Note: the PDK is modified. The flow below ran on ASAP7 with modified .lib files, in which the cells' delays, pin capacitances and power were randomly rescaled. The results are therefore not those of the original ASAP7. The other PDK files (.lef, .gds, wire RC) are unchanged.

==> src/rtl/divisor_pkg.sv <==
// Shared definitions for the signed restoring divider.
// Holds the FSM state encoding, the operand width, the iteration count and
// a magnitude helper used when latching operands.
package divisor_pkg;

    localparam int DIV_WIDTH   = 32;
    localparam int ITER_COUNT  = 32;
    localparam int CNT_W       = $clog2(ITER_COUNT + 1);

    typedef enum logic [1:0] {
        ST_IDLE = 2'd0,
        ST_CALC = 2'd1,
        ST_FIX  = 2'd2
    } state_t;

    // Unsigned magnitude of a two's-complement value. The result is read as
    // unsigned, so |0x80000000| comes out exactly as 0x80000000.
    function automatic logic [DIV_WIDTH-1:0] magnitude(input logic [DIV_WIDTH-1:0] x);
        magnitude = x[DIV_WIDTH-1] ? (~x + 1'b1) : x;
    endfunction

endpackage

==> src/rtl/divisor_passo.sv <==
// One restoring-division iteration, purely combinational.
// Ports:
//   rem_in   - current 33-bit partial remainder
//   quo_in   - current quotient/dividend shift register
//   div_in   - 33-bit divisor magnitude
//   rem_out  - partial remainder after this step
//   quo_out  - quotient register after this step (new bit in bit 0)
module divisor_passo
    import divisor_pkg::*;
#(
    parameter int WIDTH = DIV_WIDTH
) (
    input  logic [WIDTH:0]   rem_in,
    input  logic [WIDTH-1:0] quo_in,
    input  logic [WIDTH:0]   div_in,
    output logic [WIDTH:0]   rem_out,
    output logic [WIDTH-1:0] quo_out
);

    logic [WIDTH+1:0] shifted;
    logic [WIDTH+1:0] trial;
    logic             keep;

    // One extra bit above the remainder lets the trial difference carry a
    // reliable sign regardless of operand magnitude.
    assign shifted = {rem_in, quo_in[WIDTH-1]};
    assign trial   = shifted - {1'b0, div_in};
    assign keep    = ~trial[WIDTH+1];

    assign rem_out = keep ? trial[WIDTH:0] : shifted[WIDTH:0];
    assign quo_out = {quo_in[WIDTH-2:0], keep};

endmodule

==> src/rtl/divisor.sv <==
// Signed 32-bit sequential divider (restoring algorithm, 32 iterations).
// Quotient truncates toward zero, remainder follows the dividend's sign.
// Ports:
//   clock      - rising-edge clock
//   reset      - asynchronous active-low reset
//   div_start  - start request; operands sampled on the same edge
//   outA/outB  - signed dividend / divisor
//   hi/lo      - registered remainder / quotient
//   ciclos_end - one-cycle completion pulse
//   div_zero   - sticky divide-by-zero flag, cleared by the next valid start
module divisor
    import divisor_pkg::*;
#(
    parameter int WIDTH = DIV_WIDTH
) (
    input  logic             clock,
    input  logic             reset,
    input  logic             div_start,
    input  logic [WIDTH-1:0] outA,
    input  logic [WIDTH-1:0] outB,
    output logic [WIDTH-1:0] hi,
    output logic [WIDTH-1:0] lo,
    output logic             ciclos_end,
    output logic             div_zero
);

    state_t           state_reg, state_next;
    logic [WIDTH:0]   rem_reg;
    logic [WIDTH-1:0] quo_reg;
    logic [WIDTH:0]   divisor_reg;
    logic             sign_a_reg, sign_b_reg;
    logic [CNT_W-1:0] cnt_reg;
    logic [WIDTH-1:0] hi_reg, lo_reg;
    logic             ciclos_end_reg, div_zero_reg;

    logic [WIDTH:0]   rem_step;
    logic [WIDTH-1:0] quo_step;
    logic             b_is_zero;
    logic             load_en, zero_en, step_en, fix_en;

    assign b_is_zero = (outB == '0);

    divisor_passo #(.WIDTH(WIDTH)) u_passo (
        .rem_in  (rem_reg),
        .quo_in  (quo_reg),
        .div_in  (divisor_reg),
        .rem_out (rem_step),
        .quo_out (quo_step)
    );

    // State register
    always_ff @(posedge clock or negedge reset) begin
        if (!reset) begin
            state_reg <= ST_IDLE;
        end else begin
            state_reg <= state_next;
        end
    end

    // Next-state logic: any start wins over the current operation.
    always_comb begin
        state_next = state_reg;
        if (div_start) begin
            state_next = b_is_zero ? ST_IDLE : ST_CALC;
        end else begin
            case (state_reg)
                ST_IDLE: state_next = ST_IDLE;
                // Leave CALC on the edge that brings the counter to zero.
                ST_CALC: if (cnt_reg == CNT_W'(1)) state_next = ST_FIX;
                ST_FIX:  state_next = ST_IDLE;
                default: state_next = ST_IDLE;
            endcase
        end
    end

    // Output/control decode
    always_comb begin
        load_en = 1'b0;
        zero_en = 1'b0;
        step_en = 1'b0;
        fix_en  = 1'b0;
        if (div_start) begin
            if (b_is_zero) zero_en = 1'b1;
            else           load_en = 1'b1;
        end else begin
            case (state_reg)
                ST_CALC: step_en = 1'b1;
                ST_FIX:  fix_en  = 1'b1;
                default: ;
            endcase
        end
    end

    // Datapath
    always_ff @(posedge clock or negedge reset) begin
        if (!reset) begin
            rem_reg        <= '0;
            quo_reg        <= '0;
            divisor_reg    <= '0;
            sign_a_reg     <= 1'b0;
            sign_b_reg     <= 1'b0;
            cnt_reg        <= '0;
            hi_reg         <= '0;
            lo_reg         <= '0;
            ciclos_end_reg <= 1'b0;
            div_zero_reg   <= 1'b0;
        end else begin
            ciclos_end_reg <= 1'b0;
            if (load_en) begin
                // The dividend magnitude seeds the quotient register and is
                // shifted out MSB-first into the remainder.
                divisor_reg  <= {1'b0, magnitude(outB)};
                quo_reg      <= magnitude(outA);
                rem_reg      <= '0;
                sign_a_reg   <= outA[WIDTH-1];
                sign_b_reg   <= outB[WIDTH-1];
                cnt_reg      <= CNT_W'(ITER_COUNT);
                div_zero_reg <= 1'b0;
            end else if (zero_en) begin
                div_zero_reg   <= 1'b1;
                ciclos_end_reg <= 1'b1;
            end else if (step_en) begin
                rem_reg <= rem_step;
                quo_reg <= quo_step;
                cnt_reg <= cnt_reg - CNT_W'(1);
            end else if (fix_en) begin
                // 0x80000000 / -1 wraps naturally to 0x80000000 here.
                lo_reg         <= (sign_a_reg ^ sign_b_reg) ? (~quo_reg + 1'b1) : quo_reg;
                hi_reg         <= sign_a_reg ? (~rem_reg[WIDTH-1:0] + 1'b1) : rem_reg[WIDTH-1:0];
                ciclos_end_reg <= 1'b1;
            end
        end
    end

    assign hi         = hi_reg;
    assign lo         = lo_reg;
    assign ciclos_end = ciclos_end_reg;
    assign div_zero   = div_zero_reg;

endmodule

==> config.mk <==
export PLATFORM = asap7
export DESIGN_NAME = divisor
export DESIGN_NICKNAME = d
export VERILOG_FILES = /design/src/rtl/divisor_pkg.sv /design/src/rtl/divisor_passo.sv /design/src/rtl/divisor.sv
export SDC_FILE = /design/constraint.sdc
export NUM_CORES = 1
export LEC_CHECK = 0
export ABC_AREA = 1
export BC_NLDM_LIB_FILES = /design/modified/asap7sc7p5t_AO_RVT_FF_nldm_211120.lib /design/modified/asap7sc7p5t_INVBUF_RVT_FF_nldm_220122.lib /design/modified/asap7sc7p5t_OA_RVT_FF_nldm_211120.lib /design/modified/asap7sc7p5t_SIMPLE_RVT_FF_nldm_211120.lib /design/modified/asap7sc7p5t_SEQ_RVT_FF_nldm_220123.lib
export BUFFER_PORTS_ARGS = -buffer_cell BUFx2_ASAP7_75t_R
export CORE_UTILIZATION = 65
export CORNER = BC
export CTS_CLUSTER_SIZE = 12
export DETAILED_ROUTE_END_ITERATION = 10
export PLACE_DENSITY = 0.87
export RECOVER_POWER = 25
export SYNTH_ARGS = -nofsm -noshare
export SYNTH_HDL_FRONTEND = slang
export SYNTH_SLANG_ARGS = --single-unit
export TNS_END_PERCENT = 5
==> constraint.sdc <==
# times in ps, capacitances in fF
create_clock -name clock -period 607 [get_ports clock]
set_input_delay 60.7 -clock clock [delete_from_list [all_inputs] [get_ports clock]]
set_output_delay 60.7 -clock clock [all_outputs]
set_load 2 [all_outputs]
==> asap7_excerpts/config.mk <==
# Excerpt of asap7/config.mk
# A value set with ?= is a default, which the design's own settings replace.
export DONT_USE_CELLS          = *x1p*_ASAP7* *xp*_ASAP7*
export DONT_USE_CELLS          += SDF* ICG*
export IO_PLACER_H             ?= M4
export IO_PLACER_V             ?= M5
export PLACE_DENSITY ?= 0.60
export MIN_ROUTING_LAYER       ?= M2
export MIN_CLK_ROUTING_LAYER   ?= M4
export MAX_ROUTING_LAYER       ?= M7
==> asap7_excerpts/tech.lef <==
# Excerpt of asap7/lef/asap7_tech_1x_201209.lef
LAYER M2
  TYPE ROUTING ;
  DIRECTION HORIZONTAL ;
  WIDTH 0.018 ;
  PITCH 0.045 0.036 ;
END M2
LAYER M3
  TYPE ROUTING ;
  DIRECTION VERTICAL ;
  PITCH 0.036 ;
  WIDTH 0.018 ;
END M3
LAYER M4
  TYPE ROUTING ;
  DIRECTION HORIZONTAL ;
  PITCH 0.048 ;
  WIDTH 0.024 ;
END M4
LAYER M5
  TYPE ROUTING ;
  DIRECTION VERTICAL ;
  PITCH 0.048 ;
  WIDTH 0.024 ;
END M5
LAYER M6
  TYPE ROUTING ;
  DIRECTION HORIZONTAL ;
  PITCH 0.064 ;
  WIDTH 0.032 ;
END M6
LAYER M7
  TYPE ROUTING ;
  DIRECTION VERTICAL ;
  PITCH 0.064 ;
  WIDTH 0.032 ;
  TYPE ROUTING ;
  DIRECTION VERTICAL ;
END M7
# Excerpt of asap7/lef/asap7sc7p5t_28_R_1x_220121a.lef
SITE asap7sc7p5t
  CLASS CORE ;
  SIZE 0.054 BY 0.270 ;
END asap7sc7p5t
==> asap7_excerpts/setRC.tcl <==
# Excerpt of asap7/setRC.tcl
# Resistance in kohm and capacitance in fF, per um of wire. Final timing uses extracted values instead.
set_layer_rc -layer M2 -resistance 4.62311E-02 -capacitance 1.84542E-01
set_layer_rc -layer M3 -resistance 3.63251E-02 -capacitance 1.53955E-01
set_layer_rc -layer M4 -resistance 2.03083E-02 -capacitance 1.89434E-01
set_layer_rc -layer M5 -resistance 1.93005E-02 -capacitance 1.71593E-01
set_layer_rc -layer M6 -resistance 1.18619E-02 -capacitance 1.76146E-01
set_layer_rc -layer M7 -resistance 1.25311E-02 -capacitance 1.47030E-01
set_wire_rc -signal -resistance 3.23151E-02 -capacitance 1.73323E-01
set_wire_rc -clock -resistance 5.13971E-02 -capacitance 1.44549E-01
==> asap7_excerpts/modified/cells.lib <==
/* modified .lib (not the original values) */
/* An excerpt, not the whole library; the values are the modified ones that the flow read. Cells:
   for some kinds of gate, the type with the most instances after synthesis (run 1). Some cells of
   the worst setup path after synthesis (run 1) are included. Some of that path's arcs have their
   delay table, with only the index points near the path's slews and loads. Where several tables fit
   an arc's edges, the slowest sets its delay; tables that set no delay on this path are left out.
   The other tables are samples, cut to their first index points. Units and nominal conditions, the
   same in each file, are given once. Other cells, attributes and tables are omitted. */
/* /design/modified/asap7sc7p5t_AO_RVT_FF_nldm_211120.lib (modified) */
library (asap7sc7p5t_AO_RVT_FF_nldm_211120) {
  delay_model : table_lookup;
  capacitive_load_unit (1,ff);
  leakage_power_unit : "1pW";
  time_unit : "1ps";
  voltage_unit : "1V";
  nom_voltage : 0.77;
  lu_table_template (delay_template_7x7_x1) {
    variable_1 : input_net_transition;
    variable_2 : total_output_net_capacitance;
  }
  cell (AO21x1_ASAP7_75t_R) {
    area : 0.08748;
    leakage_power () {
      value : 83.6554;
    }
    pin (Y) {
      direction : output;
      function : "(A1 * A2) + (B)";
      max_capacitance : 46.08;
    }
    pin (A1) {
      direction : input;
      capacitance : 0.471206;
    }
    pin (A2) {
      direction : input;
      capacitance : 0.481971;
    }
    pin (B) {
      direction : input;
      capacitance : 0.482192;
    }
  }
  cell (AOI21x1_ASAP7_75t_R) {
    area : 0.11664;
    pin (Y) {
      direction : output;
      function : "(!A1 * !B) + (!A2 * !B)";
      max_capacitance : 23.04;
      timing () {
        related_pin : "A2";
        timing_sense : negative_unate;
        timing_type : combinational;
        cell_fall (delay_template_7x7_x1) {
          index_1 ("20, 40");
          index_2 ("0.72, 1.44, 2.88, 5.76");
          values ( \
            "8.50471, 10.3483, 13.7071, 19.8452", \
            "10.3284, 12.6496, 16.555, 23.507" \
          );
        }
      }
    }
    pin (A1) {
      direction : input;
      capacitance : 0.94224;
    }
    pin (A2) {
      direction : input;
      capacitance : 0.828225;
    }
    pin (B) {
      direction : input;
      capacitance : 0.943631;
    }
  }
}
/* /design/modified/asap7sc7p5t_INVBUF_RVT_FF_nldm_220122.lib (modified) */
library (asap7sc7p5t_INVBUF_RVT_FF_nldm_211120) {
  lu_table_template (delay_template_7x7_x1) {
    variable_1 : input_net_transition;
    variable_2 : total_output_net_capacitance;
  }
  cell (BUFx2_ASAP7_75t_R) {
    area : 0.0729;
    leakage_power () {
      value : 109.593;
    }
    pin (Y) {
      direction : output;
      function : "A";
      max_capacitance : 92.16;
      timing () {
        related_pin : "A";
        timing_sense : positive_unate;
        timing_type : combinational;
        cell_fall (delay_template_7x7_x1) {
          index_1 ("10, 20, 40");
          index_2 ("2.88, 5.76");
          values ( \
            "16.5553, 20.19", \
            "19.5642, 23.2016", \
            "24.2528, 28.0141" \
          );
        }
      }
    }
    pin (A) {
      direction : input;
      capacitance : 0.455863;
    }
  }
  cell (INVx1_ASAP7_75t_R) {
    area : 0.04374;
    leakage_power () {
      value : 26.4191;
    }
    pin (Y) {
      direction : output;
      function : "!A";
      max_capacitance : 46.08;
      timing () {
        related_pin : "A";
        timing_sense : negative_unate;
        timing_type : combinational;
        cell_fall (delay_template_7x7_x1) {
          index_1 ("20, 40, 80");
          index_2 ("0.72, 1.44, 2.88, 5.76");
          values ( \
            "7.14374, 9.75379, 13.7845, 20.3992", \
            "8.97698, 12.496, 17.9465, 26.1599", \
            "11.1419, 15.864, 23.0602, 34.2018" \
          );
        }
      }
    }
    pin (A) {
      direction : input;
      capacitance : 0.581159;
    }
  }
}
/* /design/modified/asap7sc7p5t_OA_RVT_FF_nldm_211120.lib (modified) */
library (asap7sc7p5t_OA_RVT_FF_nldm_211120) {
  lu_table_template (delay_template_7x7_x1) {
    variable_1 : input_net_transition;
    variable_2 : total_output_net_capacitance;
  }
  power_lut_template (power_template_7x7_x1) {
    variable_1 : input_transition_time;
    variable_2 : total_output_net_capacitance;
  }
  cell (OAI21x1_ASAP7_75t_R) {
    area : 0.11664;
    leakage_power () {
      value : 94.3218;
    }
    pin (Y) {
      direction : output;
      function : "(!A1 * !A2) + (!B)";
      max_capacitance : 46.08;
      timing () {
        related_pin : "A1";
        timing_sense : negative_unate;
        timing_type : combinational;
        cell_rise (delay_template_7x7_x1) {
          index_1 ("5, 10, 20, 40");
          index_2 ("0.72, 1.44, 2.88, 5.76");
          values ( \
            "7.31914, 9.15844, 12.7171, 19.7699", \
            "8.76434, 10.5748, 14.1444, 21.1684", \
            "11.1762, 13.4155, 17.2392, 24.3205", \
            "14.4559, 17.3686, 22.2762, 30.5578" \
          );
        }
      }
      internal_power () {
        related_pin : "B";
        when : "(!A1 * A2)";
        rise_power (power_template_7x7_x1) {
          index_1 ("5, 10");
          index_2 ("0.72, 1.44");
          values ( \
            "0.260032, 0.26506", \
            "0.254008, 0.257042" \
          );
        }
      }
    }
    pin (A1) {
      direction : input;
      capacitance : 0.879839;
    }
    pin (A2) {
      direction : input;
      capacitance : 0.766033;
    }
    pin (B) {
      direction : input;
      capacitance : 0.979012;
    }
  }
}
/* /design/modified/asap7sc7p5t_SIMPLE_RVT_FF_nldm_211120.lib (modified) */
library (asap7sc7p5t_SIMPLE_RVT_FF_nldm_250407) {
  lu_table_template (delay_template_7x7) {
    variable_1 : input_net_transition;
    variable_2 : total_output_net_capacitance;
  }
  power_lut_template (power_template_7x7) {
    variable_1 : input_transition_time;
    variable_2 : total_output_net_capacitance;
  }
  cell (AND2x2_ASAP7_75t_R) {
    area : 0.08748;
    cell_leakage_power : 86.82;
    leakage_power () {
      value : 86.82;
    }
    pin (Y) {
      direction : output;
      function : "(A * B)";
      max_capacitance : 92.16;
      timing () {
        related_pin : "B";
        timing_sense : positive_unate;
        timing_type : combinational;
        cell_fall (delay_template_7x7) {
          index_1 ("10, 20");
          index_2 ("1.44, 2.88");
          values ( \
            "11.2115, 12.8267", \
            "13.5141, 15.1183" \
          );
        }
      }
    }
    pin (A) {
      direction : input;
      capacitance : 0.475043;
    }
    pin (B) {
      direction : input;
      capacitance : 0.484689;
    }
  }
  cell (FAx1_ASAP7_75t_R) {
    area : 0.20412;
    pin (CON) {
      direction : output;
      function : "(!A * !B) + (!A * !CI) + (!B * !CI)";
      max_capacitance : 46.08;
      timing () {
        related_pin : "CI";
        timing_sense : negative_unate;
        timing_type : combinational;
        when : "(!A * B)";
        cell_rise (delay_template_7x7) {
          index_1 ("5, 10");
          index_2 ("0.72, 1.44");
          values ( \
            "14.418, 18.572", \
            "15.9432, 20.124" \
          );
        }
      }
    }
    pin (SN) {
      direction : output;
      function : "(A * B * !CI) + (A * !B * CI) + (!A * B * CI) + (!A * !B * !CI)";
      max_capacitance : 46.08;
    }
    pin (A) {
      direction : input;
      capacitance : 1.98198;
    }
    pin (B) {
      direction : input;
      capacitance : 2.17472;
    }
    pin (CI) {
      direction : input;
      capacitance : 1.60175;
    }
  }
  cell (MAJx2_ASAP7_75t_R) {
    area : 0.13122;
    cell_leakage_power : 104.583;
    leakage_power () {
      value : 104.583;
    }
    pin (Y) {
      direction : output;
      function : "(A * B) + (A * C) + (B * C)";
      max_capacitance : 92.16;
    }
    pin (A) {
      direction : input;
      capacitance : 0.640286;
    }
    pin (B) {
      direction : input;
      capacitance : 1.21318;
    }
    pin (C) {
      direction : input;
      capacitance : 1.04475;
    }
  }
  cell (NAND2x1_ASAP7_75t_R) {
    area : 0.08748;
    cell_leakage_power : 69.3717;
    leakage_power () {
      value : 69.3717;
    }
    pin (Y) {
      direction : output;
      function : "(!A) + (!B)";
      max_capacitance : 46.08;
      timing () {
        related_pin : "A";
        timing_sense : negative_unate;
        timing_type : combinational;
        cell_rise (delay_template_7x7) {
          index_1 ("5, 10, 20");
          index_2 ("0.72, 1.44, 2.88");
          values ( \
            "9.30593, 11.7086, 16.3792", \
            "11.2728, 13.6898, 18.3922", \
            "14.7532, 17.6291, 22.5168" \
          );
        }
      }
    }
    pin (A) {
      direction : input;
      capacitance : 1.11135;
    }
    pin (B) {
      direction : input;
      capacitance : 1.11297;
    }
  }
  cell (NOR2x1_ASAP7_75t_R) {
    area : 0.08748;
    cell_leakage_power : 36.6983;
    leakage_power () {
      value : 36.6983;
    }
    pin (Y) {
      direction : output;
      function : "(!A * !B)";
      max_capacitance : 46.08;
      internal_power () {
        related_pin : "B";
        rise_power (power_template_7x7) {
          index_1 ("5, 10");
          index_2 ("0.72, 1.44");
          values ( \
            "0.454566, 0.465071", \
            "0.442886, 0.451598" \
          );
        }
      }
    }
    pin (A) {
      direction : input;
      capacitance : 0.91513;
    }
    pin (B) {
      direction : input;
      capacitance : 0.92752;
    }
  }
  cell (NOR2x2_ASAP7_75t_R) {
    area : 0.1458;
    pin (Y) {
      direction : output;
      function : "(!A * !B)";
      max_capacitance : 92.16;
      timing () {
        related_pin : "A";
        timing_sense : negative_unate;
        timing_type : combinational;
        cell_fall (delay_template_7x7) {
          index_1 ("10, 20, 40");
          index_2 ("2.88, 5.76, 11.52");
          values ( \
            "11.291, 15.1218, 22.6095", \
            "14.322, 18.5767, 26.1201", \
            "18.4894, 24.0099, 32.9897" \
          );
        }
      }
    }
    pin (A) {
      direction : input;
      capacitance : 1.77098;
    }
    pin (B) {
      direction : input;
      capacitance : 1.87033;
    }
  }
  cell (OR2x2_ASAP7_75t_R) {
    area : 0.08748;
    cell_leakage_power : 77.9633;
    leakage_power () {
      value : 77.9633;
    }
    pin (Y) {
      direction : output;
      function : "(A) + (B)";
      max_capacitance : 92.16;
    }
    pin (A) {
      direction : input;
      capacitance : 0.413366;
    }
    pin (B) {
      direction : input;
      capacitance : 0.41187;
    }
  }
  cell (OR3x1_ASAP7_75t_R) {
    area : 0.08748;
    pin (Y) {
      direction : output;
      function : "(A) + (B) + (C)";
      max_capacitance : 46.08;
      timing () {
        related_pin : "C";
        timing_sense : positive_unate;
        timing_type : combinational;
        cell_fall (delay_template_7x7) {
          index_1 ("10, 20");
          index_2 ("0.72, 1.44, 2.88");
          values ( \
            "15.4744, 17.3989, 20.5926", \
            "16.7514, 18.6671, 21.8623" \
          );
        }
      }
    }
    pin (A) {
      direction : input;
      capacitance : 0.47066;
    }
    pin (B) {
      direction : input;
      capacitance : 0.441495;
    }
    pin (C) {
      direction : input;
      capacitance : 0.465313;
    }
  }
  cell (TIEHIx1_ASAP7_75t_R) {
    area : 0.04374;
    cell_leakage_power : 0.761064;
    leakage_power () {
      value : 0.761064;
    }
    pin (H) {
      direction : output;
      function : "1";
    }
  }
  cell (XOR2x2_ASAP7_75t_R) {
    area : 0.16038;
    cell_leakage_power : 99.3636;
    leakage_power () {
      value : 99.3636;
    }
    pin (Y) {
      direction : output;
      function : "(A * !B) + (!A * B)";
      max_capacitance : 92.16;
      timing () {
        related_pin : "A";
        timing_sense : non_unate;
        timing_type : combinational;
        cell_rise (delay_template_7x7) {
          index_1 ("5, 10");
          index_2 ("1.44, 2.88");
          values ( \
            "28.6345, 31.8392", \
            "30.4534, 33.6632" \
          );
        }
      }
    }
    pin (A) {
      direction : input;
      capacitance : 1.03566;
    }
    pin (B) {
      direction : input;
      capacitance : 1.12501;
    }
  }
}
/* /design/modified/asap7sc7p5t_SEQ_RVT_FF_nldm_220123.lib (modified) */
library (asap7sc7p5t_SEQ_RVT_FF_nldm_220123) {
  lu_table_template (delay_template_7x7) {
    variable_1 : input_net_transition;
    variable_2 : total_output_net_capacitance;
  }
  power_lut_template (passive_power_template_7x1) {
    variable_1 : input_transition_time;
  }
  cell (DFFASRHQNx1_ASAP7_75t_R) {
    area : 0.37908;
    leakage_power () {
      value : 167.79;
    }
    pin (QN) {
      direction : output;
      function : "IQN";
      max_capacitance : 46.08;
      timing () {
        related_pin : "CLK";
        timing_sense : non_unate;
        timing_type : rising_edge;
        cell_fall (delay_template_7x7) {
          index_1 ("5, 10");
          index_2 ("0.72, 1.44");
          values ( \
            "32.5049, 35.9922", \
            "33.8686, 37.3603" \
          );
        }
      }
    }
    pin (CLK) {
      direction : input;
      capacitance : 0.357238;
      internal_power () {
        when : "(!D * !RESETN * !SETN * !QN)";
        rise_power (passive_power_template_7x1) {
          index_1 ("5, 10");
          values ( \
            "0.210735, 0.207686" \
          );
        }
      }
    }
    pin (D) {
      direction : input;
      capacitance : 0.442635;
    }
    pin (RESETN) {
      direction : input;
      capacitance : 0.570065;
    }
    pin (SETN) {
      direction : input;
      capacitance : 0.826767;
    }
    ff (IQN,IQNN) {
      clear : "!SETN";
      clocked_on : "CLK";
      next_state : "!D";
      preset : "!RESETN";
    }
  }
}
(results with the modified .lib)
==> Yosys cells after proc, flatten, opt, wreduce, memory -nomap -nowiden <==
Cells that the tools add are included.
{ "totals": {"reg_bits": 173, "inputBits": 67, "output_inout_bits": 66, "wordCells": 68} }
{ "classes": {"addsub": 6, "eq_ne": 5, "n_mux": 32, "bitwise_logic": 9, "n_reduce_logical": 5} }
{ "op_table": {"columns": ["cell", "n"], "rows": [
  ["$mux W32", 7],
  ["$mux W33", 4],
  ["$add A32 B1 Y32 const B", 4],
  ["$not A32 Y32", 4],
  ["$sub A34 B32 Y34", 1],
  ["$logic_not A32 Y1", 1],
  ["$mux W6", 3],
  ["$mux W1", 15],
  ["$eq A6 B1 Y1 const B", 1],
  ["$mux W2", 3],
  ["$sub A6 B1 Y6 const B", 1],
  ["$not A1 Y1", 4],
  ["$reduce_and A4 Y1", 1],
  ["$reduce_bool A2 Y1", 2],
  ["$ne A3 B3 Y1 const B", 1],
  ["$eq A2 B1 Y1 const B", 1],
  ["$eq A2 B2 Y1 const B", 1],
  ["$ne A2 B2 Y1 const B", 1],
  ["$reduce_and A2 Y1", 1],
  ["$xor A1 B1 Y1", 1]
]} }

==> Longest topological paths before layout <==
Gate-level depths: netlist (run 1).
{ "depth": {"depth_word": 7, "depth_mapped": 15, "ltp_nobuf": 14} }

==> By module <==
Synthesis (run 1) repeated with hierarchy kept, for this count alone.
{ "hier_totals": {"hier_cells": 2071, "hier_area_um2": 239.972} }
{ "by_module_without_submodules": {"columns": ["mod", "instances", "cells_per_inst", "area_per_inst_um2"], "rows": [
  ["divisor", 1, 1545, 187.382],
  ["divisor_passo", 1, 526, 52.590]
]} }

==> Least setup slack after synthesis (run 1) <==
OpenSTA, ideal clock, no wires.
{ "synth_path": {"kind": "register to register", "start": "register quo_reg[31]", "end": "register rem_reg[14]", "setup_time_ps": 13.3, "arrival_time_ps": 239.5, "t_required_ps": 593.7, "setup_slack_ps": 354.3, "path_stages_with_launch": 15, "path_cell_list": "DFFASRHQNx1 BUFx2 AND2x2 FAx1 INVx1 OR3x1 AOI21x1 AOI21x1 OAI21x1 AOI21x1 AOI21x1 NOR2x2 BUFx4f AND2x2 OAI21x1"} }
{ "synth_between": {"elab_chain_len": 5} }
{ "synth_rtl": {"columns": ["element", "line_no", "rtl"], "rows": [
  ["from (decl)", "divisor.sv:29", "logic [WIDTH-1:0] quo_reg;"],
  ["from (signal assigned)", "divisor.sv:113", "quo_reg <= magnitude(outA);"],
  ["from (signal assigned)", "divisor.sv:124", "quo_reg <= quo_step;"],
  ["$sub A34 B32 Y34", "divisor_passo.sv:27", "assign trial = shifted - {1'b0, div_in};"],
  ["$mux W33", "divisor_passo.sv:30", "assign rem_out = keep ? trial[WIDTH:0] : shifted[WIDTH:0];"],
  ["$mux W33", "divisor.sv:122", "end else if (step_en) begin"],
  ["$mux W33", "divisor.sv:119", "end else if (zero_en) begin"],
  ["$mux W33", "divisor.sv:109", "if (load_en) begin"],
  ["to (signal assigned)", "divisor.sv:123", "rem_reg <= rem_step;"],
  ["to (decl)", "divisor.sv:28", "logic [WIDTH:0] rem_reg;"]
]} }
Every way passes these cells. The select of a mux whose other input is x is not followed.
A chain may end at the register's enable or synchronous reset.

==> Worst setup path in the final report (run 1) <==
{ "layout_path": {"start": "input outB[1]", "end": "register rem_reg[19]"} }
{ "layout_between": {"elab_chain_len": 5, "elab_cells_between_ends": 9} }
{ "layout_rtl": {"columns": ["element", "line_no", "rtl"], "rows": [
  ["from (decl)", "divisor.sv:20", "input logic [WIDTH-1:0] outB,"],
  ["$logic_not A32 Y1 (*)", "divisor.sv:41", "assign b_is_zero = (outB == '0);"],
  ["$mux W1", "divisor.sv:83", "if (b_is_zero) zero_en = 1'b1;"],
  ["$mux W1", "divisor.sv:82", "if (div_start) begin"],
  ["$ne A2 B2 Y1 (no source line) / $reduce_bool A2 Y1 (equally long branches)", null, null],
  ["$reduce_and A2 Y1 (no source line)", null, null]
]} }
Every way passes the cells marked *; elsewhere a longest branch is shown, timed or not.

==> Cells and area after synthesis (run 1), for the excerpt's cell types <==
{ "synth_cell_usage": {"columns": ["cell", "n", "area_um2"], "rows": [
  ["INVx1", 246, 10.760],
  ["OAI21x1", 221, 25.777],
  ["NOR2x1", 196, 17.146],
  ["DFFASRHQNx1", 173, 65.581],
  ["AND2x2", 173, 15.134],
  ["AO21x1", 119, 10.410],
  ["NAND2x1", 95, 8.311],
  ["XOR2x2", 93, 14.915],
  ["AOI21x1", 72, 8.398],
  ["BUFx2", 63, 4.593],
  ["OR2x2", 35, 3.062],
  ["OR3x1", 16, 1.400],
  ["NOR2x2", 2, 0.292],
  ["MAJx2", 2, 0.262],
  ["FAx1", 1, 0.204],
  ["TIEHIx1", 1, 0.044],
  ["types not in the excerpt (21)", 227, 25.500],
  ["all cells", 1735, 211.789]
]} }

==> Worst setup path after synthesis (run 1), arc by arc <==
OpenSTA, ideal clock, no wires.
{ "synth_path_start": {"kind": "register to register", "launch_clock_arrival_ps": 0.0} }
{ "synth_path_arcs": {"columns": ["cell", "pins", "edges", "input_transition_ps", "load_fF", "arc_delay_ps"], "rows": [
  ["DFFASRHQNx1", "CLK to QN", "rise to fall", 0.0, 0.46, 29.9],
  ["BUFx2", "A to Y", "fall to fall", 11.2, 4.23, 18.6],
  ["AND2x2", "B to Y", "fall to fall", 13.1, 2.09, 12.7],
  ["FAx1", "CI to CON", "fall to rise", 6.3, 1.12, 17.2],
  ["INVx1", "A to Y", "rise to fall", 34.6, 1.58, 12.3],
  ["OR3x1", "C to Y", "fall to fall", 15.1, 0.83, 16.4],
  ["AOI21x1", "A2 to Y", "fall to rise", 6.8, 2.46, 12.9],
  ["AOI21x1", "A2 to Y", "rise to fall", 20.4, 2.75, 13.5],
  ["OAI21x1", "A1 to Y", "fall to rise", 18.9, 2.61, 16.2],
  ["AOI21x1", "A2 to Y", "rise to fall", 21.9, 1.96, 11.8],
  ["AOI21x1", "A2 to Y", "fall to rise", 15.8, 3.88, 18.9],
  ["NOR2x2", "A to Y", "rise to fall", 29.2, 6.43, 22.0],
  ["BUFx4f", "A to Y", "fall to fall", 26.9, 4.66, 19.7],
  ["AND2x2", "A to Y", "fall to fall", 9.4, 0.87, 11.1],
  ["OAI21x1", "A1 to Y", "fall to rise", 4.7, 0.44, 6.5]
]} }
{ "synth_capture": {"arrival_time_ps": 239.5, "t_required_ps": 593.7, "setup_slack_ps": 354.3} }

(results with the modified .lib)
==> results.md, run 1 <==
- Status: complete, but fails checks
- Failing checks: max-capacitance violations, max-slew violations
- Total number of vias: 15389
- Rel. slew slack: -29.8%
- Htree depth: 4
- CTS sink cnt: 173
- Max Cap Viol: 1
- Remaining antenna violation count: 0
- Max FFs per register: 33
- Vias in the first global route: 14010
- WS Path Type: in2reg
- Hold Fails Final Rpt: 0
- Num CTS Buffers: 17
- Peak VDD IR: 4.24 mV
- I/O pins: 133
- Setup Skew: 4.93 ps
- Routed wire per std cell: 2.02 um
- Die area: 402 um^2
- Setup TNS: 0 ps
- Worst Hold Class: in2async
- Max clock buf depth: 2
- Worst-Margin Slew: 415 ps
- Post-synthesis compound-gate area fraction: 24.0%
- Rows: 66
- DP Area: 226 um^2
- Worst setup EP type: flop
- Antenna Cells: 0
- Root Driver: BUFx4
- Nets: 2044
- PostCTS Resize Cnt: 0
- CTS tree: built
- Unrepaired setup endpoints after global routing: no
- Area delta synth->final: 9.22%
- Synth Area per Inst: 0.122 um^2
- Seq/Total Area, Yosys: 31.0%
- Post-CTS Setup Bufs: 0
- DRC viols: 0
- DRT Wirelength: 4280 um
- Largest net degree at the start of global routing: 133
- Synth Warn #: 1
- Core area: 320 um^2
- Global Route Usage Sum: 12.9%
- Clk slew on worst S/H paths: 12 ps
- Simple-Gate Fraction of Synth Area: 26.8%
- Die width: 20.1 um
- Fin. max-slew vios: 120
- CTS Hold Buffers Added: 0
- Critical Path AT: 423 ps
- Post-DP HPWL: 3330 um
- Fin crit share: 63.3%
- Cell Area, Synth: 212 um^2
- Post-synthesis adder-cell area fraction: 0.220%
- FMAX: 2.60 GHz
- RD Place Congestion: 0.627
- I/O Buffers: 132
- Initial core utilization: 66.1%
- Die Span Y: 20.1 um
- Commonest non-fill, non-tap cell in the layout: INVx1
- Final Cell Area: 231 um^2
- XOR/XNOR share of the synthesized area: 9.14%
- Startpoint Class: input port
- Leak: 0.126 uW
- First-pass DRT Iterations: 4
- Synth Register Bits: 173
- Non-Filler Instances: 2121
- Overflow after GRT: 0
- Minimum clock period: 384 ps
- Drt first-iter violations: 360
- Largest family of logic cells by synthesized area: simple AND/OR/NAND/NOR gates
- Number of cells after detailed placement: 2089
- Final setup fails: 0
- Fraction of layout cells with a size suffix above 1: 26.2%
- PwrDens: 10200 mW/mm^2
- Critical Path RT: 646 ps
- First-pass GRT wire length: 6850 um
- Distinct cells, synth: 37
- Worst-Skew Late Latency: 58 ps
- Via density: 7.26
- Mapped Cells: 1735
- Commonest cells after routing, fill and taps aside: INVx1, OAI21x1, NOR2x1
- CP Max Fanout: 30
==> area by class of cell <==
class | instances | area (um^2)
inverter | 251 | 11.1
clock buffer | 25 | 4.86
clock inverter | 7 | 0.671
timing repair buffer | 139 | 10.2
fill | 1646 | 89.1
multi-input combinational | 1221 | 127
tie | 173 | 7.57
sequential | 173 | 65.6
tap | 132 | 3.85
==> worst max-delay path, cell delays in order <==
cell	delay, ps
BUFx2	14
NOR2x1	11
AND3x1	17
AND3x1	19
AND3x4	18
AND3x1	19
AND3x1	21
OAI21x1	55
INVx1	101
BUFx3	45
NAND2x1	15
OAI21x1	7
==> final timing paths <==
kind,end,startpoint,slack (ps),cells past startpoint
setup / recovery,rem_reg[19]$_DFFE_PN0P_,outB[1],223,12
hold / removal,hi[7]$_DFFE_PN0P_,reset,17,1
setup reg to reg,lo[17]$_DFFE_PN0P_,sign_a_reg$_DFFE_PN0P_,234,6
hold reg to reg,lo[28]$_DFFE_PN0P_,lo[28]$_DFFE_PN0P_,33,1
max in group asynchronous,lo[31]$_DFFE_PN0P_,reset,384,2
min in group clock,quo_reg[29]$_DFFE_PN0P_,outA[29],20,3
==> metrics by stage <==
stage               hold WS (ps)  power [uW]  utilization [%]  setup slack (ps)
floorplan                   30.9        1830                -               354
global placement            31.8        1960             70.5               179
detailed placement          32.5        1990             70.5               172
CTS                         9.03        2340             72.2               227
global route                13.4        2450             72.2               215
finish                      16.7        2350             72.2               223
==> cells in the mapped netlist <==
cell | number | area share (%)
MAJx2 | 2 | 0.12
AND3x2 | 1 | 0.048
INVx2 | 2 | 0.055
NOR3x1 | 1 | 0.076
BUFx2 | 63 | 2.2
BUFx3 | 10 | 0.41
AND3x1 | 92 | 3.8
XNOR2x2 | 20 | 1.5
AOI22x1 | 7 | 0.48
AO21x1 | 119 | 4.9
AND4x1 | 15 | 0.72
NAND2x1 | 95 | 3.9
INVx1 | 246 | 5.1
OAI22x1 | 25 | 1.7
FAx1 | 1 | 0.096
OA21x2 | 14 | 0.67
AND5x1 | 7 | 0.39
AND2x4 | 3 | 0.21
OR3x1 | 16 | 0.66
OR2x2 | 35 | 1.4
NOR2x2 | 2 | 0.14
BUFx5 | 1 | 0.055
XNOR2x1 | 3 | 0.25
BUFx4f | 6 | 0.33
OAI21x1 | 221 | 12
XOR2x1 | 4 | 0.33
XOR2x2 | 93 | 7.0
TIEHIx1 | 1 | 0.021
NOR2x1 | 196 | 8.1
AND2x2 | 173 | 7.1
AND3x4 | 1 | 0.096
BUFx6f | 9 | 0.62
AOI21x1 | 72 | 4.0
AO22x1 | 1 | 0.062
DFFASRHQNx1 | 173 | 31
INVx3 | 3 | 0.10
OR4x1 | 2 | 0.096
==> power breakdown <==
part / leakage [uW] / total, uW / switching (uW) / internal, uW
registers: 0.0173 / 415 / 125 / 290
logic: 0.102 / 1590 / 904 / 684
clock network: 0.00620 / 351 / 137 / 214
total: 0.126 / 2350 / 1170 / 1190
==> per-layer routing <==
layer  track usage [%]  up-vias  wire [um]
M2                32.4     8332       1520
M7                   0        -          0
M4                2.42      108        555
M1                   -     5833          -
M3                25.8     1114       2110
M6                   0        0          0
M5                2.66        2         99
==> logic make-up after synthesis <==
family,count (synthesis)
AOI/OAI and AO/OA,459
and+or+nand+nor,639
xor gates and xnor gates,120
DFF,173
buffers and inverters,340
other,1
adders and majority gates,3
Power figures use the tool's default switching activity.
==> run 2: changes to the inputs <==
--- a/config.mk
+++ b/config.mk
@@ -8,11 +8,11 @@
 export ABC_AREA = 1
 export BC_NLDM_LIB_FILES = /design/modified/asap7sc7p5t_AO_RVT_FF_nldm_211120.lib /design/modified/asap7sc7p5t_INVBUF_RVT_FF_nldm_220122.lib /design/modified/asap7sc7p5t_OA_RVT_FF_nldm_211120.lib /design/modified/asap7sc7p5t_SIMPLE_RVT_FF_nldm_211120.lib /design/modified/asap7sc7p5t_SEQ_RVT_FF_nldm_220123.lib
 export BUFFER_PORTS_ARGS = -buffer_cell BUFx2_ASAP7_75t_R
-export CORE_UTILIZATION = 65
+export CORE_UTILIZATION = 62
 export CORNER = BC
 export CTS_CLUSTER_SIZE = 12
 export DETAILED_ROUTE_END_ITERATION = 10
-export PLACE_DENSITY = 0.87
+export PLACE_DENSITY = 0.84
 export RECOVER_POWER = 25
 export SYNTH_ARGS = -nofsm -noshare
 export SYNTH_HDL_FRONTEND = slang
==> constraint.sdc (replaced) <==
# times in ps, capacitances in fF
create_clock -name clock -period 373 [get_ports clock]
set_input_delay 37.3 -clock clock [delete_from_list [all_inputs] [get_ports clock]]
set_output_delay 37.3 -clock clock [all_outputs]
set_load 2 [all_outputs]
(results with the modified .lib)
==> results.md, run 2 (synthesis gave the netlist of run 1 again) <==
- Setup TNS: 0 ps
- Worst-Margin Slew: 367 ps
- Slowest CP cell: DFFASRHQNx1
- Minimum clock period: 284 ps
- Largest net degree at the start of global routing: 108
- Commonest non-fill, non-tap cell in the layout: INVx1
- WS Path Type: reg2reg
- Setup Skew: 5.45 ps
- Hold path start: outA[28]
- Failing checks: max-slew violations
- Via density: 7.19
- Cells along the critical path: AND2x2 > FAx1 > INVx1 > OR3x1 > AOI21x1 > AOI21x1 > OAI21x1 > AOI21x1 > AOI21x1 > NOR2x2 > BUFx3 > AND2x2 > OAI21x1
- DRT Wirelength: 4360 um
- PnR worst setup slack: 89.4 ps
- Max Cap Viol: 0
- DP Area: 227 um^2
- Worst setup EP type: flop
- Worst Hold End: quo_reg[28]$_DFFE_PN0P_
- First-pass DRT Iterations: 4
- Cell depth of the worst flop-to-flop path: 13
- Startpoint Class: flop
- PostCTS Resize Cnt: 0
- Fill cells: 1776
- Non-Filler Instances: 2145
- Critical Path RT: 416 ps
- Root Driver: BUFx4
- Overflow after GRT: 0
- Die width: 20.5 um
- Launch point of the worst path: quo_reg[31]$_DFFE_PN0P_
- M3 WL: 2120 um
- Peak VDD IR: 8.84 mV
- Rel. slew slack: -14.8%
- First-pass GRT wire length: 6960 um
- Hold Fails Final Rpt: 0
- Worst Hold Class: in2reg
- Max clock buf depth: 2
- Worst-Skew Late Latency: 59 ps
- Area delta synth->final: 10.1%
- Fin. max-slew vios: 52
- Leak: 0.127 uW
- Antenna Cells: 0
- Number of cells after detailed placement: 2104
- Die area: 420 um^2
- Critical Path AT: 327 ps
- PwrDens: 16200 mW/mm^2
- Die Span Y: 20.5 um
- CP Max Fanout: 23
- Most used cell, CP: AOI21x1
- Capturing point of the worst reg2reg path: rem_reg[21]$_DFFE_PN0P_
- Top layer in use: M5
- Num CTS Buffers: 17
- Routed wire per std cell: 2.03 um
- Max FFs per register: 33
- DRC viols: 0
- M2 WL: 1570 um
- I/O Buffers: 132
- Flop2flop setup slack: 89 ps
- Max stage delay on crit path: 50 ps
- Global Route Usage Sum: 13.0%
- FMAX: 3.53 GHz
- I/O pins: 133
- Status: complete, but fails checks
- Fin crit share: 76.0%
- Post-DP HPWL: 3450 um
- Total number of vias: 15426
- Commonest cells after routing, fill and taps aside: INVx1, OAI21x1, NOR2x1
- Htree depth: 4
- Vias in the first global route: 14075
- Start of the worst register-to-register path: quo_reg[31]$_DFFE_PN0P_
- Core area: 338 um^2
- Hold Path Stages: 4
- Clk slew on worst S/H paths: 17 ps
- CTS sink cnt: 173
- Unrepaired setup endpoints after global routing: no
- Final setup fails: 0
- Drt first-iter violations: 363
- Initial core utilization: 62.6%
- Pre-CTS setup slack: 93.5 ps
- Final Cell Area: 233 um^2
- Remaining antenna violation count: 0
- M4 WL: 585 um
- Nets: 2064
- CTS tree: built
- Fraction of layout cells with a size suffix above 1: 26.9%
- Rows: 68
- RD Place Congestion: 0.624
## run 2: changes by cell type in the layout (fill, tap and decap cells not counted), sizes merged
cell	delta
INV	+3
BUF	+16
CKINVDC	+1
## run 2: area by class of cell
type / count / area [um^2] / share of cell area [%]
clock buffer: 21 / 4.14 / 1.78
multi-input combinational: 1221 / 127 / 54.7
tap: 136 / 3.97 / 1.70
inverter: 251 / 11.1 / 4.77
clock inverter: 11 / 1.22 / 0.525
sequential: 173 / 65.6 / 28.1
tie: 173 / 7.57 / 3.25
timing repair buffer: 159 / 12.0 / 5.15
## run 2: through the flow
step	util, %	hold WS, ps	power (uW)
finish	68.9	4.19	3780
global route	68.9	1.08	3950
CTS	68.9	1.11	3780
detailed placement	67.2	32.5	3230
global placement	67.2	31.9	3190
floorplan	-	22.3	2980
## run 2: critical path, delay by kind of cell, from the launching register on
kind | cells | cell delay (ps)
AO/OA/AOI/OAI | 6 | 88
AND/OR/NAND/NOR | 4 | 66
flip-flops | 1 | 50
buffers and inverters | 2 | 37
adder cells (fa/ha/maj) | 1 | 18
## run 2: worst max path at each step
stage,slack (ps),to,cells past startpoint
global route,78,rem_reg[21]$_DFFE_PN0P_,13
global placement,96,rem_reg[32]$_DFFE_PN0P_,11
floorplan,120,rem_reg[14]$_DFFE_PN0P_,14
detailed placement,93,rem_reg[32]$_DFFE_PN0P_,11
finish,89,rem_reg[21]$_DFFE_PN0P_,13
CTS,91,rem_reg[24]$_DFFE_PN0P_,13
## run 2: per-layer routing
layer / GRT usage (%) / vias up
M7: 0 / -
M6: 0 / 0
M5: 2.37 / 0
M4: 3.31 / 100
M3: 25.8 / 1072
M2: 32.0 / 8382
M1: - / 5872
## run 2: power breakdown
part / total [uW] / internal, uW / switching [uW]
Combinational: 2570 / 1110 / 1470
Clock: 539 / 305 / 235
Sequential: 670 / 471 / 199
## run 2: what timing repair did
action | in CTS | in global routing
hold endpoints to repair | 8 | 3
hold buffers | 8 | 1
setup buffers | 0 | 0
==> run 3: changes to the inputs <==
--- a/config.mk
+++ b/config.mk
@@ -8,11 +8,11 @@
 export ABC_AREA = 1
 export BC_NLDM_LIB_FILES = /design/modified/asap7sc7p5t_AO_RVT_FF_nldm_211120.lib /design/modified/asap7sc7p5t_INVBUF_RVT_FF_nldm_220122.lib /design/modified/asap7sc7p5t_OA_RVT_FF_nldm_211120.lib /design/modified/asap7sc7p5t_SIMPLE_RVT_FF_nldm_211120.lib /design/modified/asap7sc7p5t_SEQ_RVT_FF_nldm_220123.lib
 export BUFFER_PORTS_ARGS = -buffer_cell BUFx2_ASAP7_75t_R
-export CORE_UTILIZATION = 62
+export CORE_UTILIZATION = 56
 export CORNER = BC
 export CTS_CLUSTER_SIZE = 12
 export DETAILED_ROUTE_END_ITERATION = 10
-export PLACE_DENSITY = 0.84
+export PLACE_DENSITY = 0.8
 export RECOVER_POWER = 25
 export SYNTH_ARGS = -nofsm -noshare
 export SYNTH_HDL_FRONTEND = slang
==> constraint.sdc (replaced) <==
# times in ps, capacitances in fF
create_clock -name clock -period 260 [get_ports clock]
set_input_delay 26 -clock clock [delete_from_list [all_inputs] [get_ports clock]]
set_output_delay 26 -clock clock [all_outputs]
set_load 2 [all_outputs]
(results with the modified .lib)
==> results.md, run 3 (synthesis gave the netlist of run 1 again) <==
- Status: finished, final reports clean
- Initial core utilization: 57.0%
- Setup TNS: 0 ps
- Htree depth: 4
- Remaining antenna violation count: 0
- Nets: 2118
- Hold Fails Final Rpt: 0
- Vias in the first global route: 14298
- Antenna Cells: 0
- Core area: 372 um^2
- Fin util: 63.9%
- Most used cell, CP: AOI21x1
- WS Path Type: reg2reg
- Root Driver: BUFx4
- Clk pwr share: 13.4%
- Worst Hold Class: in2reg
- Start of the worst register-to-register path: divisor_reg[0]$_DFFE_PN0P_
- Drt first-iter violations: 334
- Total number of vias: 15572
- Via density: 7.06
- Die width: 21.4 um
- Max Cap Viol: 0
- Overflow after GRT: 0
- DRC viols: 0
- Area delta synth->final: 12.2%
- Worst-Margin Slew: 110 ps
- Pre-CTS setup slack: 12.4 ps
- Sequential share of power: 16.8%
- Rows: 71
- Combinational share of power: 69.8%
- Slowest CP cell: DFFASRHQNx1
- Leak: 0.133 uW
- First-pass GRT wire length: 7220 um
- Fin. max-slew vios: 0
- DRT Wirelength: 4530 um
- CTS sink cnt: 173
- Routed wire per std cell: 2.05 um
- Peak VDD IR: 11.9 mV
- FMAX: 3.98 GHz
- Worst setup EP type: flop
- Final setup fails: 0
- Sw Pwr: 2770 uW
- Minimum clock period: 251 ps
- Unrepaired setup endpoints after global routing: yes
- CP Max Fanout: 17
- Cell depth of the worst flop-to-flop path: 14
- Capturing point of the worst reg2reg path: rem_reg[23]$_DFFE_PN0P_
- Num CTS Buffers: 17
- Flop2flop setup slack: 9 ps
- RD Place Congestion: 0.581
- Die area: 460 um^2
- Rel. slew slack: 65.6%
- Largest net degree at the start of global routing: 48
- PwrDens: 23500 mW/mm^2
- Critical Path AT: 294 ps
- Hold path start: outA[10]
- Cells along the critical path: INVx1 > AND2x2 > FAx1 > INVx1 > OR3x1 > AOI21x1 > AOI21x1 > OAI21x1 > AOI21x1 > AOI21x1 > BUFx3 > OR2x4 > OAI21x1 > OAI21x1
- Startpoint Class: flop
- Commonest non-fill, non-tap cell in the layout: INVx1
- Fraction of layout cells with a size suffix above 1: 28.8%
- Worst-Skew Late Latency: 58 ps
- CTS tree: built
- Max clock buf depth: 2
- Internal power: 2810 uW
- Post-DP HPWL: 3610 um
- Critical Path RT: 302 ps
- I/O pins: 133
- Die Span Y: 21.4 um
- PnR worst setup slack: 8.54 ps
- Switching Share: 49.6%
- Global Route Usage Sum: 12.1%
- Max stage delay on crit path: 40 ps
- Clk slew on worst S/H paths: 14 ps
- Max FFs per register: 33
- Worst Hold End: quo_reg[10]$_DFFE_PN0P_
- Hold Path Stages: 5
- Fin crit share: 96.7%
- I/O Buffers: 132
- First-pass DRT Iterations: 4
- Worst hold margin: 2.78 ps
- Tot Pwr: 5580 uW
- Commonest cells after routing, fill and taps aside: INVx1, OAI21x1, NOR2x1
- Setup Skew: 5.31 ps
[run 3: repair_timing]
action                                 4_1_cts  5_1_grt
setup buffers                                0        2
setup endpoints to repair                    0       30
endpoints found under the hold margin       75        0
gates resized for setup                      0        1
hold buffers                                34        0
[run 3: worst max-delay path by stage]
| stage | slack, ps | cells past startpoint | start | endpoint |
|---|---|---|---|---|
| floorplan | 7 | 14 | quo_reg[31]$_DFFE_PN0P_ | rem_reg[14]$_DFFE_PN0P_ |
| global placement | 15 | 14 | divisor_reg[0]$_DFFE_PN0P_ | rem_reg[23]$_DFFE_PN0P_ |
| detailed placement | 12 | 14 | divisor_reg[0]$_DFFE_PN0P_ | rem_reg[26]$_DFFE_PN0P_ |
| CTS | 9 | 14 | divisor_reg[0]$_DFFE_PN0P_ | rem_reg[26]$_DFFE_PN0P_ |
| global route | -1 | 14 | divisor_reg[0]$_DFFE_PN0P_ | rem_reg[7]$_DFFE_PN0P_ |
| finish | 9 | 14 | divisor_reg[0]$_DFFE_PN0P_ | rem_reg[23]$_DFFE_PN0P_ |
[run 3: final cells by class]
| class | count | area [um^2] |
|---|---|---|
| Clock inverter | 12 | 1.30 |
| Multi-Input combinational cell | 1221 | 128 |
| Tap cell | 142 | 4.14 |
| Clock buffer | 20 | 3.91 |
| Inverter | 251 | 11.1 |
| Tie cell | 173 | 7.57 |
| Timing Repair Buffer | 213 | 16.5 |
| Fill cell | 2022 | 134 |
| Sequential cell | 173 | 65.6 |
[run 3: metrics by stage]
step,instances,instance area [um^2]
2_1_floorplan,1907,219
3_3_place_gp,2137,230
3_5_place_dp,2137,230
4_1_cts,2203,238
5_1_grt,2205,238
6_report,2205,238
[run 3: power by group through the flow]
| stage | Clock, uW | Sequential [uW] | Combinational, uW |
|---|---|---|---|
| 2_1_floorplan | 0 | 832 | 3450 |
| 3_3_place_gp | 0 | 935 | 3780 |
| 3_5_place_dp | 0 | 940 | 3830 |
| 4_1_cts | 754 | 930 | 3860 |
| 5_1_grt | 783 | 949 | 4090 |
| 6_report | 749 | 934 | 3890 |
[run 3: routing by layer]
metal	GRT usage, %	vias to the layer above	wire length (um)
M1	-	5978	-
M6	0	0	0
M7	0	-	0
M3	23.9	1010	2160
M4	3.19	93	582
M2	30.3	8491	1710
M5	2.02	0	77
[run 3: critical path, delay by kind of cell, from the launching register on]
kind | cells | cell delay [ps]
compound gates | 7 | 82
buf+inv | 3 | 38
flops | 1 | 40
simple gates | 3 | 50
fa+ha+maj | 1 | 19
